$ cat src/rtl/mem_arb_pkg.sv
// Shared state and owner types for the fetch/LSU unified-memory arbiter.
package mem_arb_pkg;

    typedef enum logic [1:0] {
        IDLE,
        ISSUE,
        WAIT,
        RESP
    } arb_state_e;

    typedef enum logic {
        OWN_IF,
        OWN_D
    } arb_owner_e;

endpackage

$ cat src/rtl/mem_arbiter.sv
// Arbitrates fetch and LSU onto one single-port memory, one transaction in flight, bounded data priority.
// Latency: handshake c0, mem_en c1, response c1+MEM_LAT, next grant possible c2+MEM_LAT.
// Backpressure: readies only in IDLE for the granted port; responses are 1-cycle pulses with no backpressure.
module mem_arbiter
    import mem_arb_pkg::*;
#(
    parameter int ADDR_W      = 32,
    parameter int DATA_W      = 32,
    parameter int MEM_LAT     = 1,
    parameter int MAX_D_BURST = 4
) (
    input  logic                clk,
    input  logic                rst,

    input  logic                if_req_valid,
    output logic                if_req_ready,
    input  logic [ADDR_W-1:0]   if_addr,
    output logic                if_rsp_valid,
    output logic [DATA_W-1:0]   if_rdata,

    input  logic                d_req_valid,
    output logic                d_req_ready,
    input  logic [ADDR_W-1:0]   d_addr,
    input  logic                d_we,
    input  logic [DATA_W/8-1:0] d_be,
    input  logic [DATA_W-1:0]   d_wdata,
    output logic                d_rsp_valid,
    output logic [DATA_W-1:0]   d_rdata,

    output logic                mem_en,
    output logic                mem_we,
    output logic [DATA_W/8-1:0] mem_be,
    output logic [ADDR_W-1:0]   mem_addr,
    output logic [DATA_W-1:0]   mem_wdata,
    input  logic [DATA_W-1:0]   mem_rdata
);

    localparam int BE_W  = DATA_W / 8;
    localparam int CNT_W = $clog2(MAX_D_BURST + 1);
    localparam int LAT_W = (MEM_LAT > 2) ? $clog2(MEM_LAT) : 1;

    localparam logic [CNT_W-1:0] CNT_MAX  = CNT_W'(MAX_D_BURST);
    localparam logic [LAT_W-1:0] LAT_LOAD = LAT_W'((MEM_LAT > 1) ? MEM_LAT - 2 : 0);

    typedef struct packed {
        logic [ADDR_W-1:0] addr;
        logic              we;
        logic [BE_W-1:0]   be;
        logic [DATA_W-1:0] wdata;
    } req_t;

    arb_state_e        state_q;
    arb_state_e        state_d;
    arb_owner_e        owner_q;
    req_t              req_q;
    logic [CNT_W-1:0]  d_cnt_q;
    logic [LAT_W-1:0]  lat_q;

    logic              grant_d;
    logic              grant_if;
    logic              hs;

    // Data keeps priority until it has taken MAX_D_BURST grants in a row over a waiting fetch.
    always_comb begin
        grant_d  = d_req_valid && (!if_req_valid || (d_cnt_q < CNT_MAX));
        grant_if = if_req_valid && !grant_d;
    end

    assign hs = (state_q == IDLE) && (grant_d || grant_if);

    always_ff @(posedge clk) begin
        if (rst) begin
            state_q <= IDLE;
            owner_q <= OWN_IF;
            req_q   <= '0;
            d_cnt_q <= '0;
            lat_q   <= '0;
        end else begin
            state_q <= state_d;
            if (hs) begin
                if (grant_d) begin
                    owner_q <= OWN_D;
                    req_q   <= '{addr: d_addr, we: d_we, be: d_be, wdata: d_wdata};
                    d_cnt_q <= (d_cnt_q == CNT_MAX) ? d_cnt_q : d_cnt_q + 1'b1;
                end else begin
                    owner_q <= OWN_IF;
                    req_q   <= '{addr: if_addr, we: 1'b0, be: '1, wdata: '0};
                    d_cnt_q <= '0;
                end
            end
            // Counter preloads on the issue cycle so WAIT lasts exactly MEM_LAT-1 cycles.
            if (state_q == ISSUE) begin
                lat_q <= LAT_LOAD;
            end else if ((state_q == WAIT) && (lat_q != '0)) begin
                lat_q <= lat_q - 1'b1;
            end
        end
    end

    always_comb begin
        state_d = state_q;
        case (state_q)
            IDLE:    if (grant_d || grant_if) state_d = ISSUE;
            ISSUE:   state_d = (MEM_LAT == 1) ? RESP : WAIT;
            WAIT:    if (lat_q == '0) state_d = RESP;
            RESP:    state_d = IDLE;
            default: state_d = IDLE;
        endcase
    end

    always_comb begin
        if_req_ready = 1'b0;
        d_req_ready  = 1'b0;
        if_rsp_valid = 1'b0;
        if_rdata     = '0;
        d_rsp_valid  = 1'b0;
        d_rdata      = '0;
        mem_en       = 1'b0;
        mem_we       = 1'b0;
        mem_be       = '0;
        mem_addr     = '0;
        mem_wdata    = '0;
        if (!rst) begin
            case (state_q)
                IDLE: begin
                    if_req_ready = grant_if;
                    d_req_ready  = grant_d;
                end
                ISSUE: begin
                    mem_en    = 1'b1;
                    mem_we    = req_q.we;
                    mem_be    = req_q.be;
                    mem_addr  = req_q.addr;
                    mem_wdata = req_q.wdata;
                end
                RESP: begin
                    if (owner_q == OWN_D) begin
                        d_rsp_valid = 1'b1;
                        d_rdata     = req_q.we ? '0 : mem_rdata;
                    end else begin
                        if_rsp_valid = 1'b1;
                        if_rdata     = mem_rdata;
                    end
                end
                default: ;
            endcase
        end
    end

endmodule

$ cat config.mk
export PLATFORM = asap7
export DESIGN_NAME = mem_arbiter
export DESIGN_NICKNAME = d
export VERILOG_FILES = /design/src/rtl/mem_arb_pkg.sv /design/src/rtl/mem_arbiter.sv
export SDC_FILE = /design/constraint.sdc
export NUM_CORES = 1
export LEC_CHECK = 0
export ABC_AREA = 1
export BUFFER_PORTS_ARGS = -buffer_cell BUFx2_ASAP7_75t_R
export CAP_MARGIN = 20
export CORE_ASPECT_RATIO = 0.9
export CORE_UTILIZATION = 47
export CORNER = TC
export CTS_BUF_LIST = BUFx2_ASAP7_75t_R BUFx4_ASAP7_75t_R BUFx8_ASAP7_75t_R
export DETAILED_ROUTE_END_ITERATION = 10
export HOLD_SLACK_MARGIN = 6.0
export PLACE_DENSITY = 0.94
export SYNTH_ARGS = -nofsm -noshare
export SYNTH_HDL_FRONTEND = slang
export SYNTH_SLANG_ARGS = --single-unit
$ cat constraint.sdc
# times in ps, capacitances in fF
create_clock -name clk -period 300 [get_ports clk]
set_input_delay 75 -clock clk [delete_from_list [all_inputs] [get_ports clk]]
set_output_delay 75 -clock clk [all_outputs]
set_load 2 [all_outputs]
==> impl_metrics.ini, run 1 <==
[status]
status = finished, violations left
violations = setup timing

[routing]
wl_m2_um = 597
wl_um = 1880
first_pass_iters = 4
viasPerCell = 6.47
final_antenna_net_count = 0
drc = 0
vias = 5651
drtIter0Drc = 100
detail_route.wl_per_cell_um = 2.15
route.m3.wl_um = 839
wl_m4_um = 326

[sta]
fmax_mhz = 2960
timing.final.crit_period_ps = 337
skew_ps = 3.98
slew_viol_final = 0
grt_setup_unrepaired = yes
finalSetupViolations = 137
hold_viol = 0
period_share_pct = 112
setup_slack_ps = -37.3
tns_ps = -4232
relSlewSlack_pct = 67.3
worst-slew-pin-transition_ps = 105

[setup_path]
setup.worst_path.end = d_rdata[17]
r2r-end = d_cnt_q[1]
r2r_slack_ps = 33
critPathKind = flip-flop to output pin
crit_family = buffers and inverters
r2r-start = state_q[1]
crit_arrival_ps = 262
crit_path_top_delay_cell = DFFHQNx1
cp-startpoint = state_q[0]
crit_buf_inv = 3
required_ps = 225
critPathLaunchType = flip-flop
endpoint_kind = output pin
max_stage_delay_ps = 57
crit_top_cell = BUFx3
crit_chain = BUFx3 -> NOR2x2 -> AND2x4 -> BUFx6f -> AND3x1 -> BUFx3
r2r_cells = 7
worst-path-stages = 6
crit_fanout = 8

[logic_synthesis]
syn_nets = 643
yosys_warnings = 1
synth_top_area_share_pct = 35.6
synthesis.area_um2 = 62.3
yosys.area.top_type = DFFHQNx1
yosysUniqueCellTypes = 25
synth-seq-cells = 76
ys_top_cells_by_area = DFFHQNx1 (36%), NOR2x1 (16%), AOI21x1 (13%)
seq_area_frac_synth_pct = 35.6
syn_area_per_cell_um2 = 0.123
synthCells = 506

[cts]
htree_num_levels = 3
cts_hold_buf = 0
tritoncts_num_sinks = 76
cts-root-buf = BUFx4
cts_tree = done
clock_latency_ps = 64
cts.path.max_buffers = 2
cts_made_buffers = 9
cts.clk_slew.worst_paths_ps = 28

[floorplanning]
rows = 40
die_w_um = 14.1
io_pins = 275
start_util_pct = 47.7
die_h_um = 12.9
die_area_um2 = 183
core_area_um2 = 131

[cells_and_area]
fin_nets = 926
layout_common_cells = BUFx2 (158), BUFx3 (100), NOR2x1 (95), DFFHQNx1 (76), AOI21x1 (69)
n_antenna_cell = 0
post-route-util_pct = 72.0
stdcell_count = 874
synthToLayoutAreaGrowth_pct = 51.0
mostFrequentLayoutCell = BUFx2
drive_above_1_share_pct = 49.6

[grt]
grt.total_usage_pct = 12.3
grt_pass1_wl_um = 2830
first_global_vias = 5667
grt_overflow = 0
grt_max_degree = 50

[flow_run]
max-cap-violations = 0

[min_path]
hold_class = primary input to flip-flop
hold_start = d_wdata[2]
hold-path-cell-count = 2

[power_and_ir_drop]
vdd_drop_max_mv = 3.24
power.density_nw_per_um2 = 8150
p_total_mw = 0.767
p_leak_nw = 103

[place]
port_buffers = 274
dpl.hpwl_um = 1340
gp_congestion = 0.605
place_inst = 847
[report_power, final]
group,leakage (nW),total [mW],internal (mW),switching [mW]
Clock,1.96,0.194,0.0760,0.118
Sequential,17.0,0.357,0.336,0.0218
Combinational,83.6,0.215,0.103,0.113
[cells in the mapped netlist]
master    count
BUFx4f        3
NAND3x1       2
NOR2x1      111
AOI221x1      4
OR2x2         1
AND3x1       35
INVx2         2
BUFx6f        2
BUFx2        30
BUFx12f       1
INVx1        12
NAND2x1      38
OAI21x1       4
AND2x2       35
NAND2x2       2
AO31x2        1
AO21x1       66
AND3x2        1
INVx3         2
OA211x2       1
DFFHQNx1     76
NOR3x1        1
BUFx3         6
AOI21x1      69
XNOR2x2       1
[stage by stage]
stage	instance area [um^2]	hold WS [ps]	setup slack, ps
floorplan	62.3	61.3	6.05
global placement	84.9	63.5	-4.41
detailed placement	84.9	63.1	-7.15
CTS	93.5	27.6	-32.4
global route	94.1	24.0	-46.5
finish	94.1	27.7	-37.3
[worst min path at each step]
| stage | endpoint | slack, ps |
|---|---|---|
| after floorplan | req_q[32] | 61 |
| after global placement | req_q[34] | 64 |
| after detailed placement | req_q[34] | 63 |
| after CTS | req_q[2] | 28 |
| after global routing | req_q[27] | 24 |
| final | req_q[2] | 28 |
[final cells by class]
class | count | area [um^2]
clock buffers | 10 | 1.09
clock inverters | 6 | 0.962
fillers | 558 | 36.6
inverters | 16 | 0.831
multi-input cells | 372 | 37.0
flip-flops and latches | 76 | 22.2
well taps | 80 | 2.33
repair buffers | 313 | 29.6
repair inverters | 1 | 0.102
[registers in the layout (all words and copies together), names as in the netlist]
| signal | flops |
|---|---|
| d_cnt_q | 3 |
| lat_q | 1 |
| owner_q | 1 |
| req_q | 69 |
| state_q | 2 |
[metal layers]
metal  up-vias  part of all wire [%]  global-route usage [%]
M4         122                    17                    8.91
M1        2223                     -                       -
M7           -                     0                       0
M3         477                    45                    23.6
M2        2829                    32                    23.1
M5           0                   6.0                    5.06
M6           0                     0                       0
[logic make-up (layout without fill, tap and decap cells)]
kind of cell | Yosys count | count (layout) | share of synthesized area [%]
DFF | 76 | 76 | 35.6
buffers and inverters | 58 | 346 | 7.07
and+or+nand+nor | 226 | 226 | 32.3
AOI/OAI and AO/OA | 145 | 145 | 24.8
xor gates and xnor gates | 1 | 1 | 0.257
[timing repair]
action / in CTS / in global routing
cloned: 5 / 1
pin swaps: 5 / 6
resized for setup: 190 / 9
setup buffers: 3 / 3
endpoints found under the setup margin: 137 / 137
Note: power is estimated with default switching activity, not from simulation.
==> inputs of run 2 (changes only) <==
==> constraint.sdc (replaced) <==
# times in ps, capacitances in fF
create_clock -name clk -period 300 [get_ports clk]
set_input_delay 75 -clock clk [delete_from_list [all_inputs] [get_ports clk]]
set_output_delay 75 -clock clk [all_outputs]
set_load 10 [all_outputs]
==> impl_metrics.ini, run 2 (same netlist as run 1, synthesis figures left out) <==
[floorplanning]
io_pins = 275
die_h_um = 12.9
rows = 40
core_area_um2 = 131
start_util_pct = 47.7
die_area_um2 = 183
die_w_um = 14.1

[cts]
htree_num_levels = 3
cts-root-buf = BUFx4
cts_tree = done
cts_made_buffers = 9
cts_hold_buf = 0
clock_latency_ps = 65
cts.clk_slew.worst_paths_ps = 29
cts.path.max_buffers = 2
tritoncts_num_sinks = 76

[status]
status = finished, violations left
violations = setup timing

[cells_and_area]
fillers = 402
multi_input_area_um2 = 43.8
mostFrequentLayoutCell = BUFx2
top_regs = req_q (69), d_cnt_q (3), state_q (2)
drive_above_1_share_pct = 60.4
fin_nets = 927
post-route-util_pct = 86.0
synthToLayoutAreaGrowth_pct = 80.2
fin_area_um2 = 112
top_register = req_q
n_antenna_cell = 0
largest_register_ffs = 69
seq_area_um2 = 22.2
layout_common_cells = BUFx2 (137), BUFx6f (108), DFFHQNx1 (76), NOR2x2 (69), AOI21x1 (69)

[sta]
grt_setup_unrepaired = yes
setup_slack_ps = -51.1
timing.final.crit_period_ps = 351
period_share_pct = 117
worst-slew-pin-transition_ps = 156
slew_viol_final = 0
tns_ps = -6146
skew_ps = 3.80
hold_viol = 0
fmax_mhz = 2850
relSlewSlack_pct = 51.3
finalSetupViolations = 138

[setup_path]
setup.worst_path.end = if_rdata[2]
critPathLaunchType = flip-flop
cp-startpoint = state_q[0]
r2r-start = state_q[1]
r2r_slack_ps = 19
r2r-end = req_q[33]
max_stage_delay_ps = 62
crit_fanout = 17
crit_chain = BUFx3 -> NOR2x2 -> AND3x4 -> BUFx12f -> AND2x2 -> BUFx6f
crit_arrival_ps = 276
endpoint_kind = output pin
required_ps = 225
critPathKind = flip-flop to output pin
crit_path_top_delay_cell = DFFHQNx1
r2r_cells = 8

[routing]
viasPerCell = 6.90
wl_um = 2240
detail_route.wl_per_cell_um = 2.56
first_pass_iters = 3
final_antenna_net_count = 0
drtIter0Drc = 90
vias = 6036
drc = 0

[grt]
grt_pass1_wl_um = 3050
grt_max_degree = 49
grt_overflow = 0
grt.total_usage_pct = 13.2
first_global_vias = 5924

[power_and_ir_drop]
power.density_nw_per_um2 = 7520
p_seq_share_pct = 43.3
p_int_mw = 0.525
switchingPower_mw = 0.320
p_clk_share_pct = 23.3
combPwrFrac_pct = 33.4
switching_share_pct = 37.8
vdd_drop_max_mv = 4.06
p_leak_nw = 150

[min_path]
hold_class = primary input to flip-flop

[flow_run]
max-cap-violations = 0

[place]
dp_slack_ps = -29.4
placed_cell_area_um2 = 90.1
gp_congestion = 0.624
port_buffers = 274
dpl.hpwl_um = 1400
-- run 2: changes by cell type in the layout (fill, tap and decap cells not counted), moves of 21 or more --
cell,before,now
NOR2x1,95,42
BUFx2,158,137
NOR2x2,16,69
BUFx6f,44,108
BUFx3,100,17
AND3x1,34,2
AND3x4,2,29
BUFx12f,9,51
-- run 2: repair_timing --
item	4_1_cts	5_1_grt
cloned	3	3
pin swaps	6	7
endpoints found under the setup margin	137	138
resized for setup	443	74
setup buffers	4	3
-- run 2: per-layer routing --
| layer | vias up | part of all wire [%] | routed length (um) | global-route usage, % |
|---|---|---|---|---|
| M7 | - | 0 | 0 | 0 |
| M6 | 0 | 0 | 0 | 0 |
| M5 | 0 | 5.5 | 124 | 5.46 |
| M4 | 129 | 14 | 319 | 7.10 |
| M3 | 517 | 49 | 1100 | 26.8 |
| M2 | 3165 | 31 | 696 | 25.5 |
| M1 | 2225 | - | - | - |
-- run 2: worst max-delay path, delay by kind of cell, from the launching register on --
| kind | cells | cell delay (ps) |
|---|---|---|
| DFF | 1 | 62 |
| buffers and inverters | 3 | 71 |
| and+or+nand+nor | 3 | 72 |
-- run 2: power groups by stage --
stage	clock, mW	combinational (mW)	sequential, mW
2_1_floorplan	0	0.176	0.375
3_3_place_gp	0	0.231	0.376
3_5_place_dp	0	0.235	0.377
4_1_cts	0.197	0.268	0.365
5_1_grt	0.206	0.290	0.368
6_report	0.197	0.282	0.366
-- run 2: per-stage QoR --
step | total power [mW] | hold slack [ps] | cells
2_1_floorplan | 0.551 | 61.3 | 506
6_report | 0.845 | 25.4 | 875
5_1_grt | 0.864 | 22.0 | 875
3_3_place_gp | 0.608 | 64.3 | 846
4_1_cts | 0.830 | 24.9 | 869
3_5_place_dp | 0.613 | 64.6 | 846
-- run 2: area by class of cell --
cell class              instances  share of cell area [%]
flip-flops and latches         76                    19.7
repair inverters                1                   0.130
multi-input cells             372                    39.0
clock inverters                 7                    1.03
well taps                      80                    2.08
repair buffers                314                    36.3
inverters                      16                   0.831
clock buffers                   9                   0.818
-- run 2: worst min path at each step --
stage | from | slack (ps) | to | cells past startpoint
floorplan | req_q[35] | 61 | req_q[35] | 1
global placement | req_q[35] | 64 | req_q[35] | 1
detailed placement | req_q[35] | 65 | req_q[35] | 1
CTS | d_wdata[21] | 25 | req_q[21] | 2
global route | d_wdata[0] | 22 | req_q[0] | 2
finish | d_wdata[20] | 25 | req_q[20] | 2
==> inputs of run 3 (changes only) <==
Settings changed: SETUP_SLACK_MARGIN set to 5.0.
==> impl_metrics.ini, run 3 (same netlist as run 1, synthesis figures left out) <==
[grt]
grt_overflow = 0
grt_max_degree = 51
first_global_vias = 5955
grt.total_usage_pct = 13.5
grt_pass1_wl_um = 3090

[min_path]
hold_class = primary input to flip-flop

[cells_and_area]
drive_above_1_share_pct = 60.6
n_antenna_cell = 0
mostFrequentLayoutCell = BUFx2
synthToLayoutAreaGrowth_pct = 79.5
post-route-util_pct = 85.6
largest_register_ffs = 69
top_regs = req_q (69), d_cnt_q (3), state_q (2)
fillers = 389
layout_common_cells = BUFx2 (136), BUFx6f (118), DFFHQNx1 (76), NOR2x2 (69), AOI21x1 (69)
fin_nets = 934
stdcell_count = 882
top_register = req_q

[sta]
relSlewSlack_pct = 58.9
period_share_pct = 119
tns_ps = -6546
hold_viol = 0
grt_setup_unrepaired = yes
skew_ps = 3.25
worst-slew-pin-transition_ps = 132
holdWs_ps = 26.2
setup_slack_ps = -55.7
fmax_mhz = 2810
finalSetupViolations = 138
slew_viol_final = 0
timing.final.crit_period_ps = 356

[routing]
first_pass_iters = 4
vias = 6144
viasPerCell = 6.97
drc = 0
final_antenna_net_count = 0
detail_route.wl_per_cell_um = 2.60
wl_um = 2290
drtIter0Drc = 131

[setup_path]
critPathKind = flip-flop to output pin
crit_arrival_ps = 281
critPathLaunchType = flip-flop
required_ps = 225
crit_fanout = 8
endpoint_kind = output pin

[place]
gp_congestion = 0.640
dp_slack_ps = -28.3
dpl.hpwl_um = 1410
port_buffers = 274
place_inst = 853

[cts]
cts.path.max_buffers = 2
cts.clk_slew.worst_paths_ps = 28
clock_latency_ps = 65
cts_made_buffers = 9
cts-root-buf = BUFx4
cts_tree = done
htree_num_levels = 3
tritoncts_num_sinks = 76

[floorplanning]
rows = 40
die_h_um = 12.9
core_area_um2 = 131
die_w_um = 14.1
die_area_um2 = 183
io_pins = 275
start_util_pct = 47.7

[status]
status = finished, violations left
violations = setup timing

[power_and_ir_drop]
power.density_nw_per_um2 = 7600
p_leak_nw = 149
vdd_drop_max_mv = 3.75

[flow_run]
max-cap-violations = 0
-- run 3: changes by cell type in the layout (fill, tap and decap cells not counted), sizes merged --
cell / before / now
BUF: 323 / 331
INV: 22 / 21
-- run 3: what timing repair did --
item | 4_1_cts | 5_1_grt
setup endpoints to repair | 138 | 138
pin swaps | 7 | 12
hold buffers | 0 | 0
cloned | 1 | 5
gates resized for setup | 413 | 109
setup buffers | 4 | 3
-- run 3: layer usage --
| layer | GRT usage [%] | wire (um) |
|---|---|---|
| M3 | 27.3 | 1100 |
| M6 | 0 | 0 |
| M5 | 5.29 | 135 |
| M2 | 26.4 | 738 |
| M4 | 7.41 | 320 |
| M7 | 0 | 0 |
-- run 3: area by class of cell --
class | count | area [um^2] | area share (%)
multi-input combinational | 372 | 42.8 | 38.3
timing repair buffer | 321 | 41.3 | 37.0
sequential | 76 | 22.2 | 19.8
tap | 80 | 2.33 | 2.09
clock buffer | 10 | 1.09 | 0.978
inverter | 16 | 0.977 | 0.873
clock inverter | 6 | 0.962 | 0.860
timing repair inverter | 1 | 0.146 | 0.130
-- run 3: final timing paths --
kind / end / start / cells after the start / slack (ps)
setup / recovery: mem_addr[10] / state_q[0] / 6 / -56
hold / removal: req_q[13] / d_wdata[13] / 2 / 26
setup reg to reg: req_q[16] / state_q[1] / 8 / 23
hold reg to reg: req_q[34] / req_q[34] / 1 / 67
-- run 3: worst max-delay path, stage by stage, from the launching register on --
cell and delay, ps:
DFFHQNx1 65, INVx1 17, AND3x4 43, INVx11 17, BUFx12f 27, NOR2x2 13
BUFx6f 25
-- run 3: where the power goes --
group | total [mW] | leakage (nW) | switching (mW) | internal [mW]
clock network | 0.197 | 1.96 | 0.121 | 0.0759
logic | 0.286 | 130 | 0.162 | 0.124
registers | 0.367 | 17.0 | 0.0313 | 0.336
total | 0.850 | 149 | 0.314 | 0.536
-- run 3: per-stage QoR --
stage	total power [mW]	cell area [um^2]
after detailed placement	0.615	90.7
after floorplan	0.550	68.5
after global routing	0.871	112
after CTS	0.834	105
final	0.850	112
after global placement	0.611	90.7
